This run uses the ASAP7 PDK with modified .lib files. The gates' delay, capacitance and power values were changed, so the results differ from those of the original ASAP7. The other PDK files (.lef, .gds, wire RC) are unchanged.

**config.mk**
```make
export PLATFORM = asap7
export DESIGN_NAME = xm_run_controller
export DESIGN_NICKNAME = d
export VERILOG_FILES = /design/src/rtl/xm_run_controller.sv
export SDC_FILE = /design/constraint.sdc
export NUM_CORES = 1
export LEC_CHECK = 0
export ABC_AREA = 1
export BUFFER_PORTS_ARGS = -buffer_cell BUFx4_ASAP7_75t_R
export CORE_MARGIN = 1
export CORE_UTILIZATION = 30
export CORNER = TC
export CTS_BUF_LIST = BUFx4_ASAP7_75t_R
export CTS_CLUSTER_DIAMETER = 15
export CTS_CLUSTER_SIZE = 28
export DETAILED_ROUTE_END_ITERATION = 7
export GPL_TIMING_DRIVEN = 0
export PLACE_DENSITY = 0.63
export SETUP_SLACK_MARGIN = 5.0
export SYNTH_ARGS = -nofsm -noshare
export SYNTH_HDL_FRONTEND = slang
export SYNTH_SLANG_ARGS = --single-unit
export TC_NLDM_LIB_FILES = /design/modified/asap7sc7p5t_AO_RVT_TT_nldm_211120.lib /design/modified/asap7sc7p5t_INVBUF_RVT_TT_nldm_220122.lib /design/modified/asap7sc7p5t_OA_RVT_TT_nldm_211120.lib /design/modified/asap7sc7p5t_SIMPLE_RVT_TT_nldm_211120.lib /design/modified/asap7sc7p5t_SEQ_RVT_TT_nldm_220123.lib
```
**constraint.sdc**
```tcl
# times in ps, capacitances in fF
create_clock -name clk_i -period 888 [get_ports clk_i]
set_input_delay 44.4 -clock clk_i [delete_from_list [all_inputs] [get_ports clk_i]]
set_output_delay 44.4 -clock clk_i [all_outputs]
set_load 0.5 [all_outputs]
```
**src/rtl/xm_run_controller.sv**
```systemverilog
// Debug run-control sequencer: free-run, single/N-step and PC-breakpoint halts,
// always stopping the CPU on an instruction boundary.
module xm_run_controller #(
   parameter int PC_W  = 16,
   parameter int CNT_W = 8
) (
   input  logic             clk_i,
   input  logic             rst_i,
   input  logic             run_i,
   input  logic             step_i,
   input  logic [CNT_W-1:0] step_count_i,
   input  logic             bp_en_i,
   input  logic [PC_W-1:0]  bp_addr_i,
   input  logic [PC_W-1:0]  pc_i,
   input  logic             instr_done_i,
   output logic             halt_o,
   output logic             view_o,
   output logic             bp_hit_o,
   output logic [1:0]       state_o,
   output logic [CNT_W-1:0] instr_cnt_o
);

   typedef enum logic [1:0] {
      ST_HALTED  = 2'd0,
      ST_STEP    = 2'd1,
      ST_RUN     = 2'd2,
      ST_RELEASE = 2'd3
   } state_t;

   localparam logic [CNT_W-1:0] CNT_ONE = {{(CNT_W-1){1'b0}}, 1'b1};
   localparam logic [CNT_W-1:0] CNT_MAX = '1;

   state_t           state_q, state_d;
   logic [CNT_W-1:0] remaining_q, remaining_d;
   logic [CNT_W-1:0] cnt_q, cnt_d;
   logic             bp_hit_q, bp_hit_d;
   logic             step_q, step_d;
   logic             step_rise, bp_match;
   logic [CNT_W-1:0] cnt_inc;

   always_comb begin
      state_d     = state_q;
      remaining_d = remaining_q;
      cnt_d       = cnt_q;
      bp_hit_d    = bp_hit_q;
      step_d      = step_i;
      step_rise   = step_i & ~step_q;
      bp_match    = bp_en_i & instr_done_i & (pc_i == bp_addr_i);
      cnt_inc     = (cnt_q == CNT_MAX) ? cnt_q : cnt_q + CNT_ONE;

      case (state_q)
         ST_HALTED: begin
            if (step_rise) begin
               state_d     = ST_STEP;
               remaining_d = (step_count_i == '0) ? CNT_ONE : step_count_i;
               bp_hit_d    = 1'b0;
               cnt_d       = '0;
            end else if (run_i) begin
               state_d  = ST_RUN;
               bp_hit_d = 1'b0;
               cnt_d    = '0;
            end
         end
         ST_STEP: begin
            if (instr_done_i) begin
               remaining_d = remaining_q - CNT_ONE;
               cnt_d       = cnt_inc;
               if (bp_match) begin
                  state_d  = ST_RELEASE;
                  bp_hit_d = 1'b1;
               end else if (remaining_q == CNT_ONE) begin
                  state_d = ST_RELEASE;
               end
            end
         end
         ST_RUN: begin
            if (instr_done_i) begin
               cnt_d = cnt_inc;
               if (bp_match) begin
                  state_d  = ST_RELEASE;
                  bp_hit_d = 1'b1;
               end else if (!run_i) begin
                  state_d = ST_RELEASE;
               end
            end
         end
         ST_RELEASE: begin
            // Wait for button and switch to be let go so a held input cannot re-trigger.
            if (!(step_i | run_i)) state_d = ST_HALTED;
         end
         default: state_d = ST_HALTED;
      endcase
   end

   // step_q resets high so a button held through reset does not count as a press.
   always_ff @(posedge clk_i or posedge rst_i) begin
      if (rst_i) begin
         state_q     <= ST_HALTED;
         remaining_q <= '0;
         cnt_q       <= '0;
         bp_hit_q    <= 1'b0;
         step_q      <= 1'b1;
      end else begin
         state_q     <= state_d;
         remaining_q <= remaining_d;
         cnt_q       <= cnt_d;
         bp_hit_q    <= bp_hit_d;
         step_q      <= step_d;
      end
   end

   assign halt_o      = (state_q == ST_HALTED) || (state_q == ST_RELEASE);
   assign view_o      = (state_q == ST_HALTED);
   assign bp_hit_o    = bp_hit_q;
   assign state_o     = state_q;
   assign instr_cnt_o = cnt_q;

endmodule

```
**asap7_excerpts/config.mk**
```make
# From asap7/config.mk (excerpt)
# A value set with ?= is a default, which the design's own settings replace.
export DONT_USE_CELLS          = *x1p*_ASAP7* *xp*_ASAP7*
export DONT_USE_CELLS          += SDF* ICG*
export MIN_ROUTING_LAYER       ?= M2
export MIN_CLK_ROUTING_LAYER   ?= M4
export MAX_ROUTING_LAYER       ?= M7
```
**asap7_excerpts/tech.lef**
```lef
# From asap7/lef/asap7_tech_1x_201209.lef (excerpt)
LAYER M2
  TYPE ROUTING ;
  DIRECTION HORIZONTAL ;
  WIDTH 0.018 ;
  PITCH 0.045 0.036 ;
END M2
LAYER M3
  TYPE ROUTING ;
  DIRECTION VERTICAL ;
  PITCH 0.036 ;
  WIDTH 0.018 ;
END M3
LAYER M4
  TYPE ROUTING ;
  DIRECTION HORIZONTAL ;
  PITCH 0.048 ;
  WIDTH 0.024 ;
END M4
LAYER M5
  TYPE ROUTING ;
  DIRECTION VERTICAL ;
  PITCH 0.048 ;
  WIDTH 0.024 ;
END M5
LAYER M6
  TYPE ROUTING ;
  DIRECTION HORIZONTAL ;
  PITCH 0.064 ;
  WIDTH 0.032 ;
END M6
LAYER M7
  TYPE ROUTING ;
  DIRECTION VERTICAL ;
  PITCH 0.064 ;
  WIDTH 0.032 ;
  TYPE ROUTING ;
  DIRECTION VERTICAL ;
END M7
# From asap7/lef/asap7sc7p5t_28_R_1x_220121a.lef (excerpt)
SITE asap7sc7p5t
  CLASS CORE ;
  SIZE 0.054 BY 0.270 ;
END asap7sc7p5t
```
**asap7_excerpts/setRC.tcl**
```tcl
# From asap7/setRC.tcl (excerpt)
# kohm/um and fF/um, for estimates until the routed wires are extracted.
set_layer_rc -layer M2 -resistance 4.62311E-02 -capacitance 1.84542E-01
set_layer_rc -layer M3 -resistance 3.63251E-02 -capacitance 1.53955E-01
set_layer_rc -layer M4 -resistance 2.03083E-02 -capacitance 1.89434E-01
set_layer_rc -layer M5 -resistance 1.93005E-02 -capacitance 1.71593E-01
set_layer_rc -layer M6 -resistance 1.18619E-02 -capacitance 1.76146E-01
set_layer_rc -layer M7 -resistance 1.25311E-02 -capacitance 1.47030E-01
set_wire_rc -signal -resistance 3.23151E-02 -capacitance 1.73323E-01
set_wire_rc -clock -resistance 5.13971E-02 -capacitance 1.44549E-01
```
**asap7_excerpts/modified/cells.lib**
```liberty
/* modified .lib: these are not the original PDK's values */
/* Excerpt of the modified library that the flow read. Cells: for some kinds of gate, the type with
   the most instances after synthesis (run 1). It also covers part of the worst setup path after
   layout (run 1). Some of that path's arcs have their delay table, with only the index points near
   the path's slews and loads. Where several tables fit an arc's edges, the slowest sets its delay;
   tables that set no delay on this path are left out. The other tables are samples, cut to their
   first index points. All files have the units and conditions of the first. Everything else is left
   out. */
/* /design/modified/asap7sc7p5t_AO_RVT_TT_nldm_211120.lib (modified) */
library (asap7sc7p5t_AO_RVT_TT_nldm_211120) {
  delay_model : table_lookup;
  capacitive_load_unit (1,ff);
  leakage_power_unit : "1pW";
  time_unit : "1ps";
  voltage_unit : "1V";
  nom_voltage : 0.7;
  lu_table_template (delay_template_7x7_x1) {
    variable_1 : input_net_transition;
    variable_2 : total_output_net_capacitance;
  }
  cell (AO21x1_ASAP7_75t_R) {
    area : 0.08748;
    leakage_power () {
      value : 112.84;
    }
    pin (Y) {
      direction : output;
      function : "(A1 * A2) + (B)";
      timing () {
        related_pin : "A1";
        timing_sense : positive_unate;
        timing_type : combinational;
        cell_rise (delay_template_7x7_x1) {
          index_1 ("5, 10, 20");
          index_2 ("0.72, 1.44");
          values ( \
            "28.1036, 33.6196", \
            "29.971, 35.4843", \
            "33.4012, 38.9204" \
          );
        }
      }
    }
    pin (A1) {
      direction : input;
      capacitance : 0.494862;
    }
    pin (A2) {
      direction : input;
      capacitance : 0.507318;
    }
    pin (B) {
      direction : input;
      capacitance : 0.507956;
    }
  }
}
/* /design/modified/asap7sc7p5t_INVBUF_RVT_TT_nldm_220122.lib (modified) */
library (asap7sc7p5t_INVBUF_RVT_TT_nldm_211120) {
  lu_table_template (delay_template_7x7_x1) {
    variable_1 : input_net_transition;
    variable_2 : total_output_net_capacitance;
  }
  cell (BUFx3_ASAP7_75t_R) {
    area : 0.08748;
    leakage_power () {
      value : 243.517;
    }
    pin (Y) {
      direction : output;
      function : "A";
      timing () {
        related_pin : "A";
        timing_sense : positive_unate;
        timing_type : combinational;
        cell_rise (delay_template_7x7_x1) {
          index_1 ("5, 10");
          index_2 ("1.44, 2.88");
          values ( \
            "16.5628, 19.1624", \
            "18.4766, 21.0633" \
          );
        }
      }
    }
    pin (A) {
      direction : input;
      capacitance : 0.793283;
    }
  }
  cell (INVx1_ASAP7_75t_R) {
    area : 0.04374;
    leakage_power () {
      value : 65.9949;
    }
    pin (Y) {
      direction : output;
      function : "!A";
    }
    pin (A) {
      direction : input;
      capacitance : 0.626127;
    }
  }
  cell (INVx4_ASAP7_75t_R) {
    area : 0.08748;
    pin (Y) {
      direction : output;
      function : "!A";
      timing () {
        related_pin : "A";
        timing_sense : negative_unate;
        timing_type : combinational;
        cell_rise (delay_template_7x7_x1) {
          index_1 ("80, 160");
          index_2 ("5.76, 11.52");
          values ( \
            "39.884, 55.824", \
            "54.3044, 76.4907" \
          );
        }
      }
    }
    pin (A) {
      direction : input;
      capacitance : 2.35981;
    }
  }
  cell (INVx5_ASAP7_75t_R) {
    area : 0.10206;
    pin (Y) {
      direction : output;
      function : "!A";
      timing () {
        related_pin : "A";
        timing_sense : negative_unate;
        timing_type : combinational;
        cell_fall (delay_template_7x7_x1) {
          index_1 ("80, 160");
          index_2 ("2.88, 5.76, 11.52");
          values ( \
            "22.1168, 30.2784, 42.7374", \
            "28.4336, 39.771, 56.7574" \
          );
        }
      }
    }
    pin (A) {
      direction : input;
      capacitance : 2.93656;
    }
  }
}
/* /design/modified/asap7sc7p5t_OA_RVT_TT_nldm_211120.lib (modified) */
library (asap7sc7p5t_OA_RVT_TT_nldm_211120) {
  lu_table_template (delay_template_7x7_x1) {
    variable_1 : input_net_transition;
    variable_2 : total_output_net_capacitance;
  }
  cell (OAI21x1_ASAP7_75t_R) {
    area : 0.11664;
    leakage_power () {
      value : 243.748;
    }
    pin (Y) {
      direction : output;
      function : "(!A1 * !A2) + (!B)";
      timing () {
        related_pin : "B";
        timing_sense : negative_unate;
        timing_type : combinational;
        when : "(!A1 * A2)";
        cell_fall (delay_template_7x7_x1) {
          index_1 ("10, 20, 40");
          index_2 ("5.76, 11.52");
          values ( \
            "37.1245, 61.9575", \
            "41.8997, 67.0087", \
            "52.2644, 77.1824" \
          );
        }
      }
    }
    pin (A1) {
      direction : input;
      capacitance : 1.3905;
    }
    pin (A2) {
      direction : input;
      capacitance : 1.19062;
    }
    pin (B) {
      direction : input;
      capacitance : 1.56336;
    }
  }
}
/* /design/modified/asap7sc7p5t_SIMPLE_RVT_TT_nldm_211120.lib (modified) */
library (asap7sc7p5t_SIMPLE_RVT_TT_nldm_211120) {
  lu_table_template (delay_template_7x7_x1) {
    variable_1 : input_net_transition;
    variable_2 : total_output_net_capacitance;
  }
  power_lut_template (power_template_7x7_x1) {
    variable_1 : input_transition_time;
    variable_2 : total_output_net_capacitance;
  }
  cell (AND3x1_ASAP7_75t_R) {
    area : 0.08748;
    leakage_power () {
      value : 98.7448;
    }
    pin (Y) {
      direction : output;
      function : "(A * B * C)";
      timing () {
        related_pin : "A";
        timing_sense : positive_unate;
        timing_type : combinational;
        cell_rise (delay_template_7x7_x1) {
          index_1 ("5, 10, 20");
          index_2 ("0.72, 1.44");
          values ( \
            "25.6267, 30.0522", \
            "27.1428, 31.6236", \
            "30.4962, 34.8481" \
          );
        }
      }
    }
    pin (A) {
      direction : input;
      capacitance : 0.707706;
    }
    pin (B) {
      direction : input;
      capacitance : 0.663618;
    }
    pin (C) {
      direction : input;
      capacitance : 0.662748;
    }
  }
  cell (NAND2x1_ASAP7_75t_R) {
    area : 0.08748;
    leakage_power () {
      value : 103.096;
    }
    pin (Y) {
      direction : output;
      function : "(!A) + (!B)";
      internal_power () {
        related_pin : "B";
        rise_power (power_template_7x7_x1) {
          index_1 ("5, 10, 20");
          index_2 ("0.72, 1.44, 2.88");
          values ( \
            "0.333499, 0.346766, 0.357511", \
            "0.320379, 0.330773, 0.342796", \
            "0.3074, 0.315309, 0.327288" \
          );
        }
      }
    }
    pin (A) {
      direction : input;
      capacitance : 0.81195;
    }
    pin (B) {
      direction : input;
      capacitance : 0.812071;
    }
  }
  cell (NAND2x2_ASAP7_75t_R) {
    area : 0.1458;
    pin (Y) {
      direction : output;
      function : "(!A) + (!B)";
      timing () {
        related_pin : "B";
        timing_sense : negative_unate;
        timing_type : combinational;
        cell_rise (delay_template_7x7_x1) {
          index_1 ("80, 160");
          index_2 ("5.76, 11.52");
          values ( \
            "43.7732, 59.923", \
            "60.1633, 82.8444" \
          );
        }
      }
    }
    pin (A) {
      direction : input;
      capacitance : 1.57608;
    }
    pin (B) {
      direction : input;
      capacitance : 1.67241;
    }
  }
  cell (NAND3x1_ASAP7_75t_R) {
    area : 0.16038;
    pin (Y) {
      direction : output;
      function : "(!A) + (!B) + (!C)";
      timing () {
        related_pin : "A";
        timing_sense : negative_unate;
        timing_type : combinational;
        cell_rise (delay_template_7x7_x1) {
          index_1 ("10, 20, 40, 80");
          index_2 ("1.44, 2.88");
          values ( \
            "15.5887, 21.976", \
            "19.3046, 25.5984", \
            "25.7556, 33.4645", \
            "35.0034, 45.4546" \
          );
        }
      }
    }
    pin (A) {
      direction : input;
      capacitance : 1.06074;
    }
    pin (B) {
      direction : input;
      capacitance : 1.03347;
    }
    pin (C) {
      direction : input;
      capacitance : 0.99056;
    }
  }
  cell (NOR2x1_ASAP7_75t_R) {
    area : 0.08748;
    leakage_power () {
      value : 132.942;
    }
    pin (Y) {
      direction : output;
      function : "(!A * !B)";
      internal_power () {
        related_pin : "B";
        rise_power (power_template_7x7_x1) {
          index_1 ("5, 10, 20");
          index_2 ("0.72, 1.44, 2.88");
          values ( \
            "0.230362, 0.234877, 0.238121", \
            "0.223058, 0.230005, 0.231932", \
            "0.218044, 0.221745, 0.225858" \
          );
        }
      }
    }
    pin (A) {
      direction : input;
      capacitance : 1.09148;
    }
    pin (B) {
      direction : input;
      capacitance : 1.10873;
    }
  }
  cell (NOR2x2_ASAP7_75t_R) {
    area : 0.1458;
    pin (Y) {
      direction : output;
      function : "(!A * !B)";
      timing () {
        related_pin : "B";
        timing_sense : negative_unate;
        timing_type : combinational;
        cell_fall (delay_template_7x7_x1) {
          index_1 ("40, 80");
          index_2 ("2.88, 5.76");
          values ( \
            "21.5182, 28.7137", \
            "28.4973, 38.4593" \
          );
        }
      }
    }
    pin (A) {
      direction : input;
      capacitance : 2.10456;
    }
    pin (B) {
      direction : input;
      capacitance : 2.2354;
    }
  }
  cell (OR3x1_ASAP7_75t_R) {
    area : 0.08748;
    leakage_power () {
      value : 203.5;
    }
    pin (Y) {
      direction : output;
      function : "(A) + (B) + (C)";
      timing () {
        related_pin : "A";
        timing_sense : positive_unate;
        timing_type : combinational;
        cell_rise (delay_template_7x7_x1) {
          index_1 ("5, 10");
          index_2 ("0.72, 1.44, 2.88");
          values ( \
            "16.6309, 20.4562, 27.7259", \
            "18.7255, 22.5436, 29.8248" \
          );
        }
      }
    }
    pin (A) {
      direction : input;
      capacitance : 0.544188;
    }
    pin (B) {
      direction : input;
      capacitance : 0.508817;
    }
    pin (C) {
      direction : input;
      capacitance : 0.50908;
    }
  }
  cell (TIEHIx1_ASAP7_75t_R) {
    area : 0.04374;
    leakage_power () {
      value : 0.868065;
    }
    pin (H) {
      direction : output;
      function : "1";
    }
  }
  cell (XNOR2x2_ASAP7_75t_R) {
    area : 0.16038;
    leakage_power () {
      value : 435.228;
    }
    pin (Y) {
      direction : output;
      function : "(A * B) + (!A * !B)";
      timing () {
        related_pin : "A";
        timing_sense : positive_unate;
        timing_type : combinational;
        when : "B";
        cell_rise (delay_template_7x7_x1) {
          index_1 ("5, 10, 20");
          index_2 ("1.44, 2.88, 5.76");
          values ( \
            "32.6224, 38.1279, 47.5826", \
            "34.3424, 39.8472, 49.3038", \
            "37.6915, 43.178, 52.5994" \
          );
        }
      }
    }
    pin (A) {
      direction : input;
      capacitance : 1.07965;
    }
    pin (B) {
      direction : input;
      capacitance : 1.04379;
    }
  }
}
/* /design/modified/asap7sc7p5t_SEQ_RVT_TT_nldm_220123.lib (modified) */
library (asap7sc7p5t_SEQ_RVT_TT_nldm_220123) {
  lu_table_template (delay_template_7x7) {
    variable_1 : input_net_transition;
    variable_2 : total_output_net_capacitance;
  }
  power_lut_template (passive_power_template_7x1) {
    variable_1 : input_transition_time;
  }
  cell (DFFASRHQNx1_ASAP7_75t_R) {
    area : 0.37908;
    leakage_power () {
      value : 369.35;
    }
    pin (QN) {
      direction : output;
      function : "IQN";
      timing () {
        related_pin : "CLK";
        timing_sense : non_unate;
        timing_type : rising_edge;
        cell_fall (delay_template_7x7) {
          index_1 ("10, 20, 40");
          index_2 ("5.76, 11.52");
          values ( \
            "126.857, 160.151", \
            "132.036, 165.333", \
            "140.77, 174.091" \
          );
        }
      }
    }
    pin (CLK) {
      direction : input;
      capacitance : 0.518447;
      internal_power () {
        when : "(!D * !RESETN * !SETN * !QN)";
        rise_power (passive_power_template_7x1) {
          index_1 ("5, 10, 20");
          values ( \
            "0.291045, 0.287878, 0.282559" \
          );
        }
      }
    }
    pin (D) {
      direction : input;
      capacitance : 0.62908;
    }
    pin (RESETN) {
      direction : input;
      capacitance : 0.828565;
    }
    pin (SETN) {
      direction : input;
      capacitance : 1.20898;
    }
    ff (IQN,IQNN) {
      clear : "!SETN";
      clocked_on : "CLK";
      next_state : "!D";
      preset : "!RESETN";
    }
  }
}
```
(results with the modified .lib)
* Cells and area after synthesis (run 1), for the excerpt's cell types
Cells by type:
- NAND2x1 | count 97, area 8.486 µm²
- INVx1 | count 39, area 1.706 µm²
- NOR2x1 | count 34, area 2.974 µm²
- DFFASRHQNx1 | count 20, area 7.582 µm²
- NAND3x1 | count 10, area 1.604 µm²
- OAI21x1 | count 8, area 0.933 µm²
- AO21x1 | count 8, area 0.700 µm²
- NAND2x2 | count 5, area 0.729 µm²
- AND3x1 | count 4, area 0.350 µm²
- OR3x1 | count 4, area 0.350 µm²
- XNOR2x2 | count 3, area 0.481 µm²
- NOR2x2 | count 2, area 0.292 µm²
- INVx5 | count 2, area 0.204 µm²
- BUFx3 | count 1, area 0.087 µm²
- INVx4 | count 1, area 0.087 µm²
- TIEHIx1 | count 1, area 0.044 µm²
- types not in the excerpt (10) | count 18, area 1.735 µm²
- total | count 257, area 28.344 µm²

* Worst setup path after layout (run 1), arc by arc
With extracted wires. A load is pins plus wire; the timer also models wire resistance, so a delay can differ from the table's value at that load.
Start of the path: kind register -> register, clock arrival at the launching flip-flop 57.9 ps
Arc by arc:
- DFFASRHQNx1 | arc CLK -> QN, transitions rise -> fall, wire delay to the input 0.0 ps, input slew 26.4 ps, load capacitance 9.47 fF, cell delay 155.4 ps
- NAND2x2 | arc B -> Y, transitions fall -> rise, wire delay to the input 1.9 ps, input slew 130.4 ps, load capacitance 9.33 fF, cell delay 66.0 ps
- INVx5 | arc A -> Y, transitions rise -> fall, wire delay to the input 1.1 ps, input slew 81.6 ps, load capacitance 5.32 fF, cell delay 28.8 ps
- NAND3x1 | arc A -> Y, transitions fall -> rise, wire delay to the input 0.4 ps, input slew 35.7 ps, load capacitance 1.62 fF, cell delay 25.2 ps
- OAI21x1 | arc B -> Y, transitions rise -> fall, wire delay to the input 0.1 ps, input slew 32.5 ps, load capacitance 8.35 fF, cell delay 58.9 ps
- INVx4 | arc A -> Y, transitions fall -> rise, wire delay to the input 1.0 ps, input slew 101.2 ps, load capacitance 6.95 fF, cell delay 47.1 ps
- NOR2x2 | arc B -> Y, transitions rise -> fall, wire delay to the input 0.7 ps, input slew 57.4 ps, load capacitance 4.30 fF, cell delay 28.5 ps
- OAI21x1 | arc A2 -> Y, transitions fall -> rise, wire delay to the input 0.4 ps, input slew 32.1 ps, load capacitance 1.04 fF, cell delay 27.2 ps
At the end point: data arrival time 500.9 ps, data required time 917.8 ps, slack 417.0 ps

(results with the modified .lib)
==> impl_metrics.toml, run 1 <==
[logic_synthesis]
yosysWarnings = 1
ys_seq_area_frac = 0.267
ys_top_cells_by_count = "NAND2x1 (97), INVx1 (39), NOR2x1 (34)"
syn_area_um2 = 28.3
async_flop_share = 1.00
ys_seq_elements = 20
syn_inst = 257
avgSynthCellArea_um2 = 0.110
yosysMostFrequentCell = "NAND2x1"
yosysTopAreaCell = "NAND2x1"
synth_top_area_frac = 0.299
netlist_top_cells_area = "NAND2x1 (30%), DFFASRHQNx1 (27%), NOR2x1 (10%), INVx1 (6.0%), NAND3x1 (5.7%)"
synth-main-ff-cell = "DFFASRHQNx1"
ys_types = 26

[clocking]
clkSinkCount = 20
cts_buffers = 3
h-tree-depth = 1
cts_tree = "done"
insertion_delay_ps = 58
clkTransAtPathRegs_ps = 26
cts_resized = 0
root_buffer = "BUFx4"
postCtsSetupBuffers = 0
clk_path_buf_depth = 2

[drt]
avgViaCountPerCell = 5.15
wire_per_inst_um = 1.29
antenna_left = 0
first_pass_iters = 2
drt_iter0_markers = 12
wl_um = 528
drc = 0
num_vias = 2108

[timing]
finalMaxSlewViolations = 0
slew_headroom = 0.143
tightest_slew_ps = 274
setup_viol = 0
skew_ps = 2.93
finalHoldViolCount = 0
tns_ps = 0
grt_setup_unrepaired = "false"
fmax_mhz = 2120
period_minus_slack_ps = 471
fin_crit_sh = 0.530

[hold_path]
whs_endpoint = "step_q"
whs_path_depth = 2
worst_hold_startpoint = "step_i"
hp-class = "input pin to flop"

[pwr]
pwr-share-clk = 0.082
p_per_area_mw_per_mm2 = 5770
p_leak_nw = 33.5
internal-power_uw = 121
ir_worst_vdd_v = 0.00124
totalPowerFinal_uw = 217
switching_share = 0.442
seq_power_share = 0.247
p_sw_uw = 95.8
power_frac_comb = 0.671

[worst_setup_path]
cpPeakStageDelay_ps = 155
startpoint = "state_o[1]"
ff2ff_path_depth = 7
crit_fanout = 8
worst-path-stages = 7
cpMostUsedCell = "OAI21x1"
crit_type = "flop to flop"
cp_top_family = "flip-flops"
rr_endpoint = "remaining_q[5]"
critical_path_arrival_ps = 501
r2r_setup_slack_ps = 417
cp_data_required_time_ps = 918
path_buf_inv = 2
crit_chain = "NAND2x2 -> INVx5 -> NAND3x1 -> OAI21x1 -> INVx4 -> NOR2x2 -> OAI21x1"
end_kind = "flop"
timing.rr.start = "state_o[1]"
cp_slowest_cell = "DFFASRHQNx1"
cp-start-kind = "flop"

[global_route]
grt_pass1_vias = 2128
globalRouteTotalUtil = 0.0486
grt_pass1_wl_um = 879
grt_max_degree = 21
overflow = 0

[floorplanning]
fp.dieH_um = 11.7
core_um2 = 91.3
start_util = 0.310
die-area_um2 = 137
ios = 59
num_rows = 35
dieWidth_um = 11.7

[cells_and_area]
fin_nets = 386
area_delta_synth_final_pct = 32.6
diodes = 0
final_core_util = 0.411
drive_gt1_frac = 0.263

[status]
status = "complete, no violations"

[placement]
place_congestion = 0.546
io_buffers = 58
dp_hpwl_um = 458

[flow_run]
max_cap_violations = 0
-- logic make-up (layout without fill, tap and decap cells) --
| family | count (synthesis) | after routing | share of synthesized area |
|---|---|---|---|
| other | 1 | 20 | 0.00154 |
| AND/OR/NAND/NOR | 161 | 161 | 0.539 |
| XOR/XNOR | 3 | 3 | 0.0170 |
| buffers and inverters | 47 | 110 | 0.0818 |
| AO/OA/AOI/OAI | 25 | 25 | 0.0936 |
| flip-flops | 20 | 20 | 0.267 |
-- registers in the layout, summed over array words and instances (netlist names) --
name	count
instr_cnt_o	8
remaining_q	8
state_o	2
bp_hit_o	1
step_q	1
-- worst max-delay path by stage --
stage	to
floorplan	instr_cnt_o[0]
global placement	remaining_q[2]
detailed placement	remaining_q[2]
CTS	remaining_q[5]
global route	remaining_q[5]
finish	remaining_q[5]
-- power groups by stage --
| stage | sequential [mW] | combinational [mW] | clock (mW) |
|---|---|---|---|
| after floorplan | 0.0526 | 0.115 | 0 |
| after global placement | 0.0542 | 0.145 | 0 |
| after detailed placement | 0.0545 | 0.146 | 0 |
| after CTS | 0.0536 | 0.146 | 0.0181 |
| after global routing | 0.0545 | 0.153 | 0.0187 |
| final | 0.0536 | 0.145 | 0.0177 |
-- routing by layer --
| metal | global-route usage | vias up | routed length, um |
|---|---|---|---|
| M4 | 0.0244 | 30 | 56 |
| M5 | 0.0207 | 0 | 29 |
| M1 | - | 917 | - |
| M2 | 0.0950 | 1070 | 195 |
| M7 | 0 | - | 0 |
| M6 | 0 | 0 | 0 |
| M3 | 0.0976 | 91 | 247 |
-- area by class of cell --
type                       instances  area, um^2
buffer                             1      0.0875
clock buffer                       3       0.306
clock inverter                     1      0.0583
fill                             507        53.8
inverter                          46        2.23
multi-input combinational        189        18.4
sequential                        20        7.58
tap                               70        2.04
tie                               20       0.875
timing repair buffer              59        5.99
-- stage by stage --
step / instances / hold WS [ps] / instance area [um^2] / setup slack, ps
global placement: 404 / 58.4 / 37.1 / 424
floorplan: 276 / 28.4 / 29.2 / 469
global route: 409 / 5.98 / 37.6 / 403
finish: 409 / 7.15 / 37.6 / 417
CTS: 409 / 6.69 / 37.6 / 419
detailed placement: 404 / 58.2 / 37.1 / 423
-- repair_timing --
item | 4_1_cts | 5_1_grt
hold endpoints to repair | 1 | 0
setup endpoints to repair | 0 | 0
hold buffers | 1 | 0
-- cells in the final DEF, fill, tap and decap left out --
master	n
BUFx3	1
OR3x1	4
OAI22x1	1
INVx5	2
NOR2x2	2
XNOR2x2	3
NAND2x2	5
NOR2x1	34
BUFx4	61
AOI21x1	1
OA21x2	5
OR4x1	1
OAI21x1	8
BUFx2	1
DFFASRHQNx1	20
AND4x1	2
AO21x2	1
NAND3x1	10
AO21x1	8
OR2x2	1
INVx2	5
NAND2x1	97
INVx4	1
TIEHIx1	20
AND3x1	4
AND2x2	1
AOI22x1	1
INVx1	39
-- worst register-to-register path, stage by stage (launching register included) --
cell	delay [ps]
DFFASRHQNx1	155
NAND2x2	68
INVx5	30
NAND3x1	26
OAI21x1	59
INVx4	48
NOR2x2	29
OAI21x1	28
Power figures use the tool's default switching activity.
==> run 2, diff against run 1 <==
- clock period: 888 -> 480 ps (I/O delays scaled with it)
(results with the modified .lib)
==> impl_metrics.toml, run 2 (synthesis gave the netlist of run 1 again) <==
[drt]
wire_per_inst_um = 1.29
drc = 0
antenna_left = 0
drt_iter0_markers = 9
first_pass_iters = 2
num_vias = 2147
wl_um = 534
avgViaCountPerCell = 5.17

[pwr]
p_sw_uw = 179
pwr-share-clk = 0.080
ir_worst_vdd_v = 0.00232
seq_power_share = 0.226
p_leak_nw = 34.2
switching_share = 0.436
power_frac_comb = 0.694
internal-power_uw = 231
p_per_area_mw_per_mm2 = 10800

[placement]
placedInstanceArea_um2 = 37.1
io_buffers = 58
dp.cells = 404
place_ws_ps = 14.6
dp_hpwl_um = 458
place_congestion = 0.546

[timing]
setup_viol = 0
fmax_mhz = 2250
setup_slack_ps = 35.7
tightest_slew_ps = 274
fin_crit_sh = 0.926
period_minus_slack_ps = 444
slew_headroom = 0.144
grt_setup_unrepaired = "false"
finalHoldViolCount = 0
finalMaxSlewViolations = 0
tns_ps = 0
skew_ps = 3.14

[cells_and_area]
diodes = 0
nFillCells = 511
layout_commonest_cell = "NAND2x1"
final_cell_area_um2 = 38.1
layout_common_cells = "NAND2x1 (97), BUFx4 (61), INVx1 (39)"
area_delta_synth_final_pct = 34.3
fin_nets = 392
drive_gt1_frac = 0.275
final_core_util = 0.417
finalNonFillerCells = 415

[global_route]
grt_max_degree = 21
globalRouteTotalUtil = 0.0488
overflow = 0
grt_pass1_vias = 2142
grt_pass1_wl_um = 884

[floorplanning]
dieWidth_um = 11.7
fp.dieH_um = 11.7
num_rows = 35
die-area_um2 = 137
core_um2 = 91.3
ios = 59
start_util = 0.310

[worst_setup_path]
critical_path_arrival_ps = 479
cp_data_required_time_ps = 515
rr_endpoint = "instr_cnt_o[1]"
crit_chain = "NOR2x1 -> NAND3x1 -> NOR2x1 -> NAND2x1 -> NOR2x1 -> NAND3x1 -> NAND2x2 -> INVx5 -> NAND2x1 -> NAND2x1"
path_buf_inv = 1
timing.rr.start = "instr_cnt_o[0]"
cp-start-kind = "flop"
end_kind = "flop"
r2r_setup_slack_ps = 36
cp_top_family = "simple AND/OR/NAND/NOR gates"
crit_fanout = 9
cpPeakStageDelay_ps = 118
crit_type = "flop to flop"
cp_slowest_cell = "DFFASRHQNx1"
ff2ff_path_depth = 10

[hold_path]
worst_hold_startpoint = "step_count_i[3]"
hp-class = "input pin to flop"
whs_endpoint = "remaining_q[3]"
whs_path_depth = 3

[clocking]
clkTransAtPathRegs_ps = 27
cts_resized = 0
clkSinkCount = 20
clk_path_buf_depth = 2
h-tree-depth = 1
cts_buffers = 3
cts_tree = "done"
insertion_delay_ps = 58
root_buffer = "BUFx4"

[status]
status = "complete, no violations"

[flow_run]
max_cap_violations = 0
run 2: cell types whose count changed in the layout (fill, tap and decap cells not counted):
cell / previous run / this run
BUFx2: 1 / 3
BUFx3: 1 / 5
run 2: worst min-delay path, cell delays in order:
cell,delay (ps)
BUFx4,25
OAI22x1,19
AOI22x1,18
run 2: power by group through the flow:
| stage | Sequential, mW | Clock, mW | Combinational, mW |
|---|---|---|---|
| after CTS | 0.0992 | 0.0335 | 0.271 |
| final | 0.0928 | 0.0328 | 0.285 |
| after detailed placement | 0.101 | 0 | 0.270 |
| after global placement | 0.100 | 0 | 0.268 |
| after global routing | 0.0941 | 0.0346 | 0.298 |
| after floorplan | 0.0973 | 0 | 0.213 |
run 2: stage by stage:
stage	hold WS [ps]	total power, mW
2_1_floorplan	8.02	0.310
3_3_place_gp	38.0	0.368
3_5_place_dp	37.8	0.370
4_1_cts	2.09	0.403
5_1_grt	2.63	0.427
6_report	2.77	0.410
run 2: how the worst max path moves through the flow:
stage | from | to | slack (ps) | cells after the start
floorplan | state_o[1] | instr_cnt_o[0] | 61 | 8
global placement | state_o[0] | remaining_q[2] | 16 | 6
detailed placement | state_o[0] | remaining_q[2] | 15 | 6
CTS | state_o[1] | remaining_q[5] | 11 | 7
global route | instr_cnt_o[0] | instr_cnt_o[1] | 18 | 10
finish | instr_cnt_o[0] | instr_cnt_o[1] | 36 | 10
run 2: area by class of cell:
type | instances | area [um^2] | share of cell area
Inverter | 46 | 2.23 | 0.0586
Buffer | 1 | 0.0875 | 0.00230
Clock inverter | 1 | 0.0583 | 0.00153
Tie cell | 20 | 0.875 | 0.0230
Clock buffer | 3 | 0.306 | 0.00804
Tap cell | 70 | 2.04 | 0.0536
Multi-Input combinational cell | 189 | 18.4 | 0.483
Sequential cell | 20 | 7.58 | 0.199
Timing Repair Buffer | 65 | 6.49 | 0.170
run 2: what timing repair did:
item,in CTS,in global routing
hold buffers,3,0
setup buffers,0,4
setup endpoints to repair,0,9
hold endpoints to repair,2,0
run 2: layer usage:
layer | wire length [um] | share of wire | GRT usage | vias up
M1 | - | - | - | 929
M2 | 194 | 0.36 | 0.0953 | 1101
M3 | 252 | 0.47 | 0.0981 | 87
M4 | 56 | 0.10 | 0.0244 | 30
M5 | 30 | 0.056 | 0.0213 | 0
M6 | 0 | 0 | 0 | 0
M7 | 0 | 0 | 0 | -
